<file path="src/rtl/cache_controller_pkg.sv">
// Shared types and geometry for the direct-mapped, write-back cache controller.
// One word per line, so a line index is simply the low address bits.
package cache_controller_pkg;

    localparam int ADDR_W = 10;
    localparam int DATA_W = 10;
    localparam int IDX_W  = 3;
    localparam int TAG_W  = 7;
    localparam int LINES  = 8;

    typedef enum logic [1:0] {
        COMPARE   = 2'd0,
        WRITEBACK = 2'd1,
        ALLOCATE  = 2'd2
    } state_t;

    typedef struct packed {
        logic              valid;
        logic              dirty;
        logic [TAG_W-1:0]  tag;
        logic [DATA_W-1:0] data;
    } line_t;

    function automatic logic [IDX_W-1:0] addr_idx(input logic [ADDR_W-1:0] addr);
        return addr[IDX_W-1:0];
    endfunction

    function automatic logic [TAG_W-1:0] addr_tag(input logic [ADDR_W-1:0] addr);
        return addr[ADDR_W-1:IDX_W];
    endfunction

endpackage

</file>
<file path="src/rtl/cache_controller_line_array.sv">
// Line storage: valid/dirty flags (clearable) plus tag/data words (never reset).
// Asynchronous read, one synchronous full-line write port.
module cache_line_array
    import cache_controller_pkg::*;
(
    input  logic             clk,
    input  logic             clear,
    input  logic             we,
    input  logic [IDX_W-1:0] widx,
    input  line_t            wline,
    input  logic [IDX_W-1:0] ridx,
    output line_t            rline
);

    logic [LINES-1:0]  valid;
    logic [LINES-1:0]  dirty;
    logic [TAG_W-1:0]  tag  [LINES];
    logic [DATA_W-1:0] data [LINES];

    always_ff @(posedge clk) begin
        if (clear) begin
            valid <= '0;
            dirty <= '0;
        end else if (we) begin
            valid[widx] <= wline.valid;
            dirty[widx] <= wline.dirty;
        end
    end

    // Tag/data carry no reset; a clear only has to invalidate the lines.
    always_ff @(posedge clk) begin
        if (we && !clear) begin
            tag[widx]  <= wline.tag;
            data[widx] <= wline.data;
        end
    end

    always_comb begin
        rline       = '0;
        rline.valid = valid[ridx];
        rline.dirty = dirty[ridx];
        rline.tag   = tag[ridx];
        rline.data  = data[ridx];
    end

endmodule

</file>
<file path="src/rtl/cache_controller.sv">
// Direct-mapped write-back/write-allocate cache between the CPU pipeline and a
// handshaked backing RAM. Hits complete combinationally; misses stall via cache_Ready.
module cache_controller
    import cache_controller_pkg::*;
(
    input  logic              clk,
    input  logic              reset,
    input  logic [ADDR_W-1:0] cpu_addr,
    input  logic [DATA_W-1:0] cpu_wdata,
    input  logic              cpu_read,
    input  logic              cpu_write,
    output logic [DATA_W-1:0] cpu_rdata,
    output logic              cache_Ready,
    output logic [ADDR_W-1:0] mem_addr,
    output logic [DATA_W-1:0] mem_wdata,
    output logic              mem_read,
    output logic              mem_write,
    input  logic [DATA_W-1:0] mem_rdata,
    input  logic              mem_ready
);

    state_t           state;
    line_t            line;
    line_t            wline;
    logic             we;
    logic             req;
    logic             hit;
    logic [IDX_W-1:0] idx;
    logic [TAG_W-1:0] tag;

    assign idx = addr_idx(cpu_addr);
    assign tag = addr_tag(cpu_addr);
    assign req = cpu_read | cpu_write;
    assign hit = req && line.valid && (line.tag == tag);

    cache_line_array u_lines (
        .clk   (clk),
        .clear (reset),
        .we    (we),
        .widx  (idx),
        .wline (wline),
        .ridx  (idx),
        .rline (line)
    );

    assign cpu_rdata   = line.data;
    assign cache_Ready = (state == COMPARE) && (!req || hit);
    assign mem_addr    = (state == WRITEBACK) ? {line.tag, idx} : cpu_addr;
    assign mem_wdata   = line.data;

    // Array update; a write beats a read when both are requested. Reset
    // suppresses any update so an aborted transaction leaves no trace.
    always_comb begin
        we    = 1'b0;
        wline = line;
        case (state)
            COMPARE: begin
                if (hit && cpu_write) begin
                    we          = 1'b1;
                    wline.data  = cpu_wdata;
                    wline.dirty = 1'b1;
                end
            end
            WRITEBACK: begin
                if (mem_ready) begin
                    we          = 1'b1;
                    wline.dirty = 1'b0;
                end
            end
            ALLOCATE: begin
                if (mem_ready) begin
                    we          = 1'b1;
                    wline.valid = 1'b1;
                    wline.dirty = 1'b0;
                    wline.tag   = tag;
                    wline.data  = mem_rdata;
                end
            end
            default: we = 1'b0;
        endcase
        if (reset)
            we = 1'b0;
    end

    // Strobes are registered alongside the state so they change only on edges
    // and can never overlap: WRITEBACK->ALLOCATE swaps them on the same edge.
    always_ff @(posedge clk) begin
        if (reset) begin
            state     <= COMPARE;
            mem_read  <= 1'b0;
            mem_write <= 1'b0;
        end else begin
            case (state)
                COMPARE: begin
                    if (req && !hit) begin
                        if (line.valid && line.dirty) begin
                            state     <= WRITEBACK;
                            mem_write <= 1'b1;
                        end else begin
                            state    <= ALLOCATE;
                            mem_read <= 1'b1;
                        end
                    end
                end
                WRITEBACK: begin
                    if (mem_ready) begin
                        state     <= ALLOCATE;
                        mem_write <= 1'b0;
                        mem_read  <= 1'b1;
                    end
                end
                ALLOCATE: begin
                    if (mem_ready) begin
                        state    <= COMPARE;
                        mem_read <= 1'b0;
                    end
                end
                default: begin
                    state     <= COMPARE;
                    mem_read  <= 1'b0;
                    mem_write <= 1'b0;
                end
            endcase
        end
    end

endmodule

</file>
<file path="config.mk">
export PLATFORM = ihp-sg13g2
export DESIGN_NAME = cache_controller
export DESIGN_NICKNAME = d
export VERILOG_FILES = /design/src/rtl/cache_controller_pkg.sv /design/src/rtl/cache_controller_line_array.sv /design/src/rtl/cache_controller.sv
export SDC_FILE = /design/constraint.sdc
export NUM_CORES = 1
export LEC_CHECK = 0
export BUFFER_PORTS_ARGS = -buffer_cell sg13g2_buf_2
export CAP_MARGIN = 0
export CORE_MARGIN = 22
export CORE_UTILIZATION = 50
export CTS_BUF_LIST = sg13g2_buf_8 sg13g2_buf_16
export CTS_CLUSTER_SIZE = 5
export DETAILED_ROUTE_END_ITERATION = 8
export GPL_TIMING_DRIVEN = 0
export PLACE_DENSITY_LB_ADDON = 0.05
export RECOVER_POWER = 100
export REMOVE_ABC_BUFFERS = 1
export SLEW_MARGIN = 20
export SYNTH_ARGS = -nofsm -noshare
export SYNTH_HDL_FRONTEND = slang
export SYNTH_SLANG_ARGS = --single-unit
</file>
<file path="constraint.sdc">
create_clock -name clk -period 3.7 [get_ports clk]
set_clock_uncertainty 0.1 [all_clocks]
set_input_delay 0 -clock clk [delete_from_list [all_inputs] [get_ports clk]]
set_output_delay 0 -clock clk [all_outputs]
set_load 0.05 [all_outputs]
</file>
### Yosys cells after proc, flatten, opt, wreduce, memory -nomap -nowiden

Memory sizes are Yosys's and may differ from the RTL's.
Cells that the tools add are included.

| storage, ports and cells | value |
|---|---|
| memory bits (writable) | 136 |
| output and inout bits | 33 |
| word-level logic and storage cells | 72 |
| memories kept | 2 |
| flip-flop bits (word level) | 20 |

| cells by class | value |
|---|---|
| bitwise operators | 2 |
| equality and inequality tests | 8 |
| order comparisons | 2 |
| mux-type cells | 36 |
| reductions and logical operators | 17 |

Memories:

| memory | depth | width | read ports | clocked after memory_dff | wr ports | line | source |
|---|---|---|---|---|---|---|---|
| u_lines.data | 8 | 10 | 1 | 0 | 1 | cache_controller_line_array.sv:18 | `logic [DATA_W-1:0] data [LINES];` |
| u_lines.tag | 8 | 7 | 1 | 0 | 1 | cache_controller_line_array.sv:17 | `logic [TAG_W-1:0] tag [LINES];` |

Operators by type and width:

| cell | number |
|---|---|
| 2-to-1 mux 10 bit | 2 |
| case mux 10 bit (2 select lines) | 1 |
| 2-to-1 mux 19 bit | 1 |
| 2-to-1 mux 1 bit | 17 |
| bitwise mux 8 bit | 2 |
| case mux 1 bit (3 select lines) | 3 |
| logical AND 1 bit | 8 |
| 2-to-1 mux 2 bit | 4 |
| AND reduction 4 bit | 2 |
| == test 7 bit | 1 |
| 2-to-1 mux 7 bit | 1 |
| binary-select mux 1 bit (select 3 bit) | 2 |
| inequality test 2 bit, second input constant | 3 |
| case mux 2 bit (3 select lines) | 1 |
| < comparator 3 x 4 -> 1 bit, second input constant | 1 |
| inequality test 2 x 1 -> 1 bit, second input constant | 2 |
| demux 1 bit (select 3 bit) | 1 |
| >= comparator 3 x 1 -> 1 bit, second input constant | 1 |
| logical NOT 1 bit | 3 |
| AND reduction 3 bit | 1 |
| == test 2 x 1 -> 1 bit, second input constant | 1 |
| == test 2 bit, second input constant | 1 |
| logical NOT 2 bit | 1 |
| case mux 1 bit (2 select lines) | 1 |
| other kinds (4) | 4 |

### Longest topological paths before layout

Gate-level depths: netlist of run 1.

| logic depth | value |
|---|---|
| depth after elaboration | 11 |
| gate-level depth with buffers | 16 |
| gate-level depth less buffers | 9 |

### Hierarchy

From an unflattened synthesis of run 1, not the netlist that was laid out.

| second synthesis, totals | value |
|---|---|
| cells, all modules | 583 |
| area, all modules | 14806.9 um^2 |

By module, submodules not included:

| module | area an instance (um^2) | cells each | instances | sequential area each (um^2) |
|---|---|---|---|---|
| cache_line_array | 13364.9 | 468 | 1 | 7446.3 |
| cache_controller | 1442.0 | 115 | 1 | 196.0 |

### Least setup slack after synthesis of run 1

OpenSTA, ideal clock, no wires.

| timing | value |
|---|---|
| kind | input-to-reg |
| start | input cpu_addr[0] |
| end | memory u_lines.data[0][1] |
| data required time | 3478 ps |
| library setup time | 122 ps |
| stages | 10 |
| setup slack | 1722 ps |
| arrival | 1755 ps |
| cell sequence | buf_16 -> buf_16 -> buf_2 -> buf_1 -> nor2_1 -> a22oi_1 -> nand4_1 -> a221oi_1 -> buf_4 -> o21ai_1 |

RTL lines:

| what | line | source |
|---|---|---|
| start, declared | cache_controller.sv:8 | `input logic [ADDR_W-1:0] cpu_addr,` |
| memory (8 x 10 bit) * | - |  |
| named net cpu_rdata[1] | cache_controller.sv:12 | `output logic [DATA_W-1:0] cpu_rdata,` |
| 2-to-1 mux 19 bit / 2-to-1 mux 10 bit (equally long branches) | cache_controller.sv:71, cache_controller.sv:58 |  |
| case mux 10 bit (2 select lines) * | cache_controller.sv:56 | `case (state)` |
| end, declared | cache_controller_line_array.sv:18 |  |

Mark *: on every way through the listed nets, which the timed path passes. The rest lies on a longest branch. The select of a mux whose other input is x is not followed.

### Final worst setup path of run 1

| timing | value |
|---|---|
| start | input cpu_addr[0] |
| end | register u_lines.valid[0] |

| on the way | value |
|---|---|
| cells in the longest elaborated chain, start to end | 8 |

Ends and longest elaborated chain:

| what | line | source |
|---|---|---|
| branches (longest 8 deep; another with memory (8 x 7 bit)) | - |  |
| end signal, assigned by index | cache_controller_line_array.sv:25 | `valid[widx] <= wline.valid;` |
| end, declared | cache_controller_line_array.sv:15 | `logic [LINES-1:0] valid;` |

Several ways; the timed one is not identified. The select of a mux whose other input is x is not followed.
A chain may end at the register's enable or synchronous reset.

==> results of run 1 <==
==> timing repair <==
| item | in CTS | in global routing |
|---|---|---|
| endpoints found under the setup margin | 0 | 67 |
| hold buffers | 34 | 0 |
| endpoints found under the hold margin | 143 | 0 |
| gates resized for setup | 0 | 6 |
==> where the power goes <==
part / total (mW) / internal, mW / switching (mW)
clock network: 1.86 / 1.28 / 0.579
registers: 2.65 / 2.58 / 0.0688
logic: 0.488 / 0.179 / 0.309
==> stage by stage <==
step / utilization / TNS (ps) / hold WS [ps]
6_report: 0.628 / 0 / 148
5_1_grt: 0.628 / 0 / 147
4_1_cts: 0.630 / 0 / 128
3_5_place_dp: 0.557 / -10090 / 131
3_3_place_gp: 0.534 / -205230 / 129
2_1_floorplan: - / 0 / -100
==> kinds of logic (layout without fill, tap and decap cells) <==
family | Yosys count | in the layout
flip-flops | 156 | 156
AO/OA/AOI/OAI | 247 | 247
other | 1 | 156
buffers and inverters | 111 | 258
multiplexers | 46 | 46
XOR/XNOR | 6 | 6
AND/OR/NAND/NOR | 261 | 261
==> worst min path at each step <==
stage	start	endpoint	cells after the start
2_1_floorplan	cpu_addr[0]	mem_addr[0]	0
3_3_place_gp	mem_ready	mem_write$_SDFFE_PP0P_	4
3_5_place_dp	mem_ready	mem_write$_SDFFE_PP0P_	4
4_1_cts	mem_ready	state[0]$_SDFFE_PP0P_	5
5_1_grt	mem_ready	state[0]$_SDFFE_PP0P_	5
6_report	mem_ready	state[0]$_SDFFE_PP0P_	5
==> final cells by class <==
cell class,count,area (sq um),area share
clock buffers,49,1500,0.0847
inverters,18,99.8,0.00562
flip-flops and latches,156,7640,0.430
clock inverters,4,21.8,0.00123
tie cells,156,1130,0.0638
repair buffers,187,1750,0.0983
multi-input cells,560,5610,0.316
==> worst max-delay path, cell delays in order <==
cell      delay, ps
buf_2           130
buf_1           210
buf_1           160
buf_1           220
and2_1          230
a221oi_1        130
o21ai_1         210
xnor2_1         140
nand4_1         210
nor4_1          200
buf_1           210
buf_2           210
buf_1           190
buf_1           200
o21ai_1         110
buf_1           200
buf_1           230
buf_1           220
a221oi_1        180
==> flip-flops by register name, summed over array words and instances (netlist names) <==
signal	cells
u_lines.dirty	8
mem_read	1
state	2
u_lines.valid	8
u_lines.tag	56
mem_write	1
u_lines.data	80
==> synthesized netlist by cell type <==
cell	count
nand2b_1	9
dfrbpq_1	156
nor2b_1	19
or2_1	2
mux4_1	6
xnor2_1	3
inv_2	1
or4_1	2
o21ai_1	164
buf_8	8
nor2_2	2
a21oi_1	24
buf_16	3
nand2_1	152
nand4_1	3
buf_1	35
buf_4	24
a21o_1	3
mux2_1	40
tiehi	1
nand3_1	4
a22oi_1	19
nor4_2	1
and2_1	16
nor3_1	14
or3_1	1
xor2_1	3
a221oi_1	37
nor4_1	1
and3_1	3
buf_2	23
inv_1	17
nor2_1	30
nand3b_1	2
==> routing by layer <==
metal | wire [microns] | vias up
Metal2 | 17300 | 3216
Metal4 | 1270 | 0
Metal3 | 15000 | 200
Metal5 | 0 | -
Metal1 | - | 3441
==> metrics.txt, run 1 <==
Cell variety after synth=34; pre-CTS setup slack=-327 ps; Critical Path Start Type=primary input; final period utilization=0.940; Tap Cells=0; post-layout min period=3480 ps; R2R Path Start=u_lines.tag[2][2]$_DFFE_PP_; worst setup path end=u_lines.valid[0]$_SDFFE_PP0P_; largest net degree at the start of global routing=17; fraction of the mapped netlist area in compound gates=0.171; Leak=766 nW; clock slew seen by the registers of the worst setup and hold paths=30 ps; CTS tree=built; die width=214 microns; nets=1163; mux cell area share after synthesis=0.0658; fin cells=1130; slack of the worst reg-to-reg path=540 ps; run status=finished with violations; Placed Instances=1043; core region area=0.0283 sq mm; ANT cells=0; worst endpoint required time=3830 ps; Final WS setup=221 ps; Avg Inst Size Synth=17.5 sq um; Initial Utilization=0.513; fillers=1459; die area=0.0459 sq mm; RR Endpoint=u_lines.valid[0]$_SDFFE_PP0P_; post-synthesis xor/xnor area fraction=0.00600; #FFs+latches synth=156; GR Util Metal3=0.159; DRT iter0 DRCs=408; peak supply drop=5050 uV; First-pass DRT Iterations=5; Final Hold Vio Count=0; Clk Tree Root Cell=buf_8; post-route cell area=0.0178 sq mm; top post-synthesis cells by area=dfrbpq_1, o21ai_1, nand2_1; clock sink count=156; Detail Route Antenna Nets=0; GRT Overall Usage=0.0997; Metal2 global-route usage=0.246; total power=5.00 mW; detailed-route wire length=33500 microns; combinational family with the most area after synthesis=compound AO/OA/AOI/OAI gates; P&R area growth vs syn=22.4%; Final Max Tran Viols=0; Num CTS Buffers=49; initial antenna violation count=0; CP Max Fanout=8; Post-CTS Setup Repair Bufs=0; Simple-Gate Fraction of Synth Area=0.144; buffers added on ports=67; Longest Clk Path Bufs=3; CP startpoint=cpu_addr[0]; CP Class=in2reg; warnings from Yosys=1; highest clock rate=287 MHz; number of remaining DRC errors=0; Die Height=214 microns; Mapped Area=0.0145 sq mm; share of the synthesized area in the top cell type=0.527; grt total ovfl=0; layout cell share with drive strength beyond 1=0.0841; sequential element share of the synthesized area=0.527; RSZ-0062 raised after global routing=false; H-Tree Depth=5; Final setup viols=0; commonest non-fill, non-tap cell in the layout=o21ai_1; grt peak-use layer=Metal2; Max Cap Viol=0; Worst EP arrival=3610 ps; GR Layer Usage Metal4=0.00450; placed instance area=0.0157 sq mm; path depth of the worst reg2reg path=15; max-fanout violation count=1; Mapped Cells=828; power per cell area=282 mW/mm^2; Clk Latency, worst-skew pair=380 ps; first-pass GRT wire length=50900 microns; failing checks=fanout limit; I/O pins=68; HP Class=in2reg; Avg WL per Cell=29.6 microns; Slew @ Worst Pin=617 ps; vias in the first global route=7141; via/cell ratio=6.07; relative slew slack=0.754; area leader, netlist=dfrbpq_1; post-DP HPWL=24900 microns; most frequent cells in the layout=o21ai_1, dfrbpq_1, tiehi; total number of vias=6857; CP Capture Type=flip-flop; gpl congestion=0.509; row cnt=44
(Power assumes the default switching activity.)
==> inputs of run 2 (changes only) <==
--- a/config.mk
+++ b/config.mk
@@ -7,14 +7,15 @@
 export LEC_CHECK = 0
 export BUFFER_PORTS_ARGS = -buffer_cell sg13g2_buf_2
 export CAP_MARGIN = 0
+export CORE_ASPECT_RATIO = 1.1
 export CORE_MARGIN = 22
 export CORE_UTILIZATION = 50
 export CTS_BUF_LIST = sg13g2_buf_8 sg13g2_buf_16
 export CTS_CLUSTER_SIZE = 5
 export DETAILED_ROUTE_END_ITERATION = 8
 export GPL_TIMING_DRIVEN = 0
-export PLACE_DENSITY_LB_ADDON = 0.05
-export RECOVER_POWER = 100
+export PLACE_DENSITY = 0.7
+export RECOVER_POWER = 25
 export REMOVE_ABC_BUFFERS = 1
 export SLEW_MARGIN = 20
 export SYNTH_ARGS = -nofsm -noshare
==> run 2 against run 1 <==
Net effect: the run still ends with fanout limit unresolved; final cell count increased by 0.71%; largest power group unchanged; highest routed layer is now Metal5; via count increased by 0.36%; clock-buffer cell count unchanged; clock power about the same; maximum frequency increased by 0.64%.
==> metrics.txt, run 2 (synthesis results as in run 1) <==
slowest CP cell=a221oi_1 (was and2_1); I/O pins=68 (unchanged); Final Max Tran Viols=0 (unchanged); H-Tree Depth=5 (unchanged); worst endpoint required time=3820 ps (was 3830 ps); RSZ-0062 raised after global routing=false (unchanged); CP Max Fanout=8 (unchanged); Final WS setup=243 ps (was 221 ps); initial antenna violation count=0 (unchanged); peak supply drop=6360 uV (was 5050 uV); cell mode on critical path=buf_1 (unchanged); failing checks=fanout limit (unchanged); sequential power share=0.529 (was 0.530); CP Class=in2reg (unchanged); FF/Latch Area=0.00764 sq mm (unchanged); largest net degree at the start of global routing=17 (unchanged); First-pass DRT Iterations=4 (was 5); CP Capture Type=flip-flop (unchanged); Largest regs=u_lines.data (80), u_lines.tag (56) (unchanged); max incr delay on CP=490 ps (was 230 ps); row cnt=47 (was 44); buffers added on ports=67 (unchanged); Final Hold Vio Count=0 (unchanged); clock share of power=0.373 (about the same); Pint=4.05 mW (about the same); gpl congestion=0.525 (was 0.509); footprint of the multi-input gates=0.00562 sq mm (was 0.00561 sq mm); ANT cells=0 (unchanged); core region area=0.0288 sq mm (was 0.0283 sq mm); Buf/Inv on CP=8 (was 11); Critical Path Start Type=primary input (unchanged); Worst EP arrival=3580 ps (was 3610 ps); nets=1171 (was 1163); Hold WS=31.7 ps (was 148 ps); vias in the first global route=6770 (was 7141); power per cell area=281 mW/mm^2 (was 282 mW/mm^2); post-DP HPWL=24400 microns (was 24900 microns); post-layout min period=3460 ps (was 3480 ps); CP Cell Sequence=buf_2 > buf_1 > buf_1 > inv_1 > buf_1 > buf_1 > mux2_1 > xnor2_1 > nand4_1 > nor4_2 > buf_1 > buf_1 > nor2_2 > a221oi_1 > o21ai_1 (was buf_2 > buf_1 > buf_1 > buf_1 > and2_1 > a221oi_1 > o21ai_1 > xnor2_1 > nand4_1 > nor4_1 > buf_1 > buf_2 > buf_1 > buf_1 > o21ai_1 > buf_1 > buf_1 > buf_1 > a221oi_1); max-fanout violation count=1 (unchanged); Tap Cells=0 (unchanged); commonest non-fill, non-tap cell in the layout=o21ai_1 (unchanged); relative slew slack=0.780 (was 0.754); kind of cell adding the most delay to the critical path=buffers and inverters (unchanged); Detail Route Antenna Nets=0 (unchanged); Max Cap Viol=0 (unchanged); Comb power frac=0.099 (was 0.098); clock sink count=156 (unchanged); Final setup viols=0 (unchanged); number of remaining DRC errors=0 (unchanged); Psw=0.963 mW (was 0.957 mW); layout cell share with drive strength beyond 1=0.0861 (was 0.0841); clock slew seen by the registers of the worst setup and hold paths=30 ps (about the same); Die Height=223 microns (was 214 microns); highest clock rate=289 MHz (was 287 MHz); Clk Latency, worst-skew pair=370 ps (was 380 ps); first-pass GRT wire length=49400 microns (was 50900 microns); Leak=798 nW (was 766 nW); Slew @ Worst Pin=552 ps (was 617 ps); grt total ovfl=0 (unchanged); Largest register FFs=80 (unchanged); total number of vias=6882 (was 6857); GRT Overall Usage=0.0972 (was 0.0997); die width=206 microns (was 214 microns); Net Sw Frac=0.192 (was 0.191); via/cell ratio=6.05 (was 6.07); final period utilization=0.934 (was 0.940); Avg WL per Cell=28.9 microns (was 29.6 microns); Clk Tree Root Cell=buf_8 (unchanged); run status=finished with violations (unchanged); detailed-route wire length=32900 microns (was 33500 microns); P&R area growth vs syn=22.9% (was 22.4%); pre-CTS setup slack=-530 ps (was -327 ps); fillers=1494 (was 1459); HP Class=in2reg (unchanged); most frequent cells in the layout=o21ai_1, dfrbpq_1, tiehi (unchanged); DRT iter0 DRCs=342 (was 408); die area=0.0460 sq mm (was 0.0459 sq mm); Initial Utilization=0.503 (was 0.513); CTS tree=built (unchanged); Num CTS Buffers=49 (unchanged); Longest Clk Path Bufs=3 (unchanged); Reg with most FFs=u_lines.data (unchanged)
## run 2: cell types whose count changed in the layout (fill, tap and decap cells not counted), sizes merged
cell         delta
dlygate4sd3     -2
buf            +10
## run 2: power by group through the flow
stage,combinational [mW],clock (mW),sequential [mW]
floorplan,0.313,0,2.65
global placement,0.442,0,2.66
detailed placement,0.464,0,2.67
CTS,0.498,1.87,2.65
global route,0.543,1.96,2.66
finish,0.496,1.87,2.65
## run 2: what timing repair did
action | in CTS | in global routing
gates resized for setup | 0 | 2
pin swaps | 8 | 0
setup endpoints to repair | 64 | 75
setup buffers | 10 | 0
endpoints found under the hold margin | 126 | 0
hold buffers | 32 | 0
## run 2: path summary, 6_finish.rpt
path	startpoint	end	slack, ps	cells after the start
min	cpu_addr[3]	u_lines.tag[7][0]$_DFFE_PP_	30	3
max	cpu_addr[1]	u_lines.data[4][1]$_DFFE_PP_	240	15
min reg2reg	u_lines.tag[6][1]$_DFFE_PP_	u_lines.tag[6][1]$_DFFE_PP_	180	2
max reg2reg	u_lines.tag[2][2]$_DFFE_PP_	u_lines.data[4][1]$_DFFE_PP_	690	11
## run 2: per-stage QoR
stage	total power [mW]	std cells	setup TNS (ps)	instance area (sq um)	util
after global routing	5.17	1138	0	17800	0.619
after CTS	5.02	1138	0	17900	0.621
after detailed placement	3.13	1043	-32600	15700	0.546
after floorplan	2.96	890	0	14500	-
after global placement	3.11	957	-229860	15100	0.524
final	5.02	1138	0	17800	0.619
## run 2: layout make-up
class,instances,share of cell area
flip-flops and latches,156,0.428
multi-input cells,560,0.315
repair buffers,195,0.102
clock buffers,49,0.0843
tie cells,156,0.0635
inverters,18,0.00559
clock inverters,4,0.00122
## run 2: tightest hold or removal path, stage by stage
cell	delay (ps)
buf_2	80
o21ai_1	230
o21ai_1	130
## run 2: per-layer routing
layer	wire (microns)	global-route usage
Metal2	16800	0.244
Metal3	14600	0.153
Metal4	1430	0.00333
Metal5	31	0
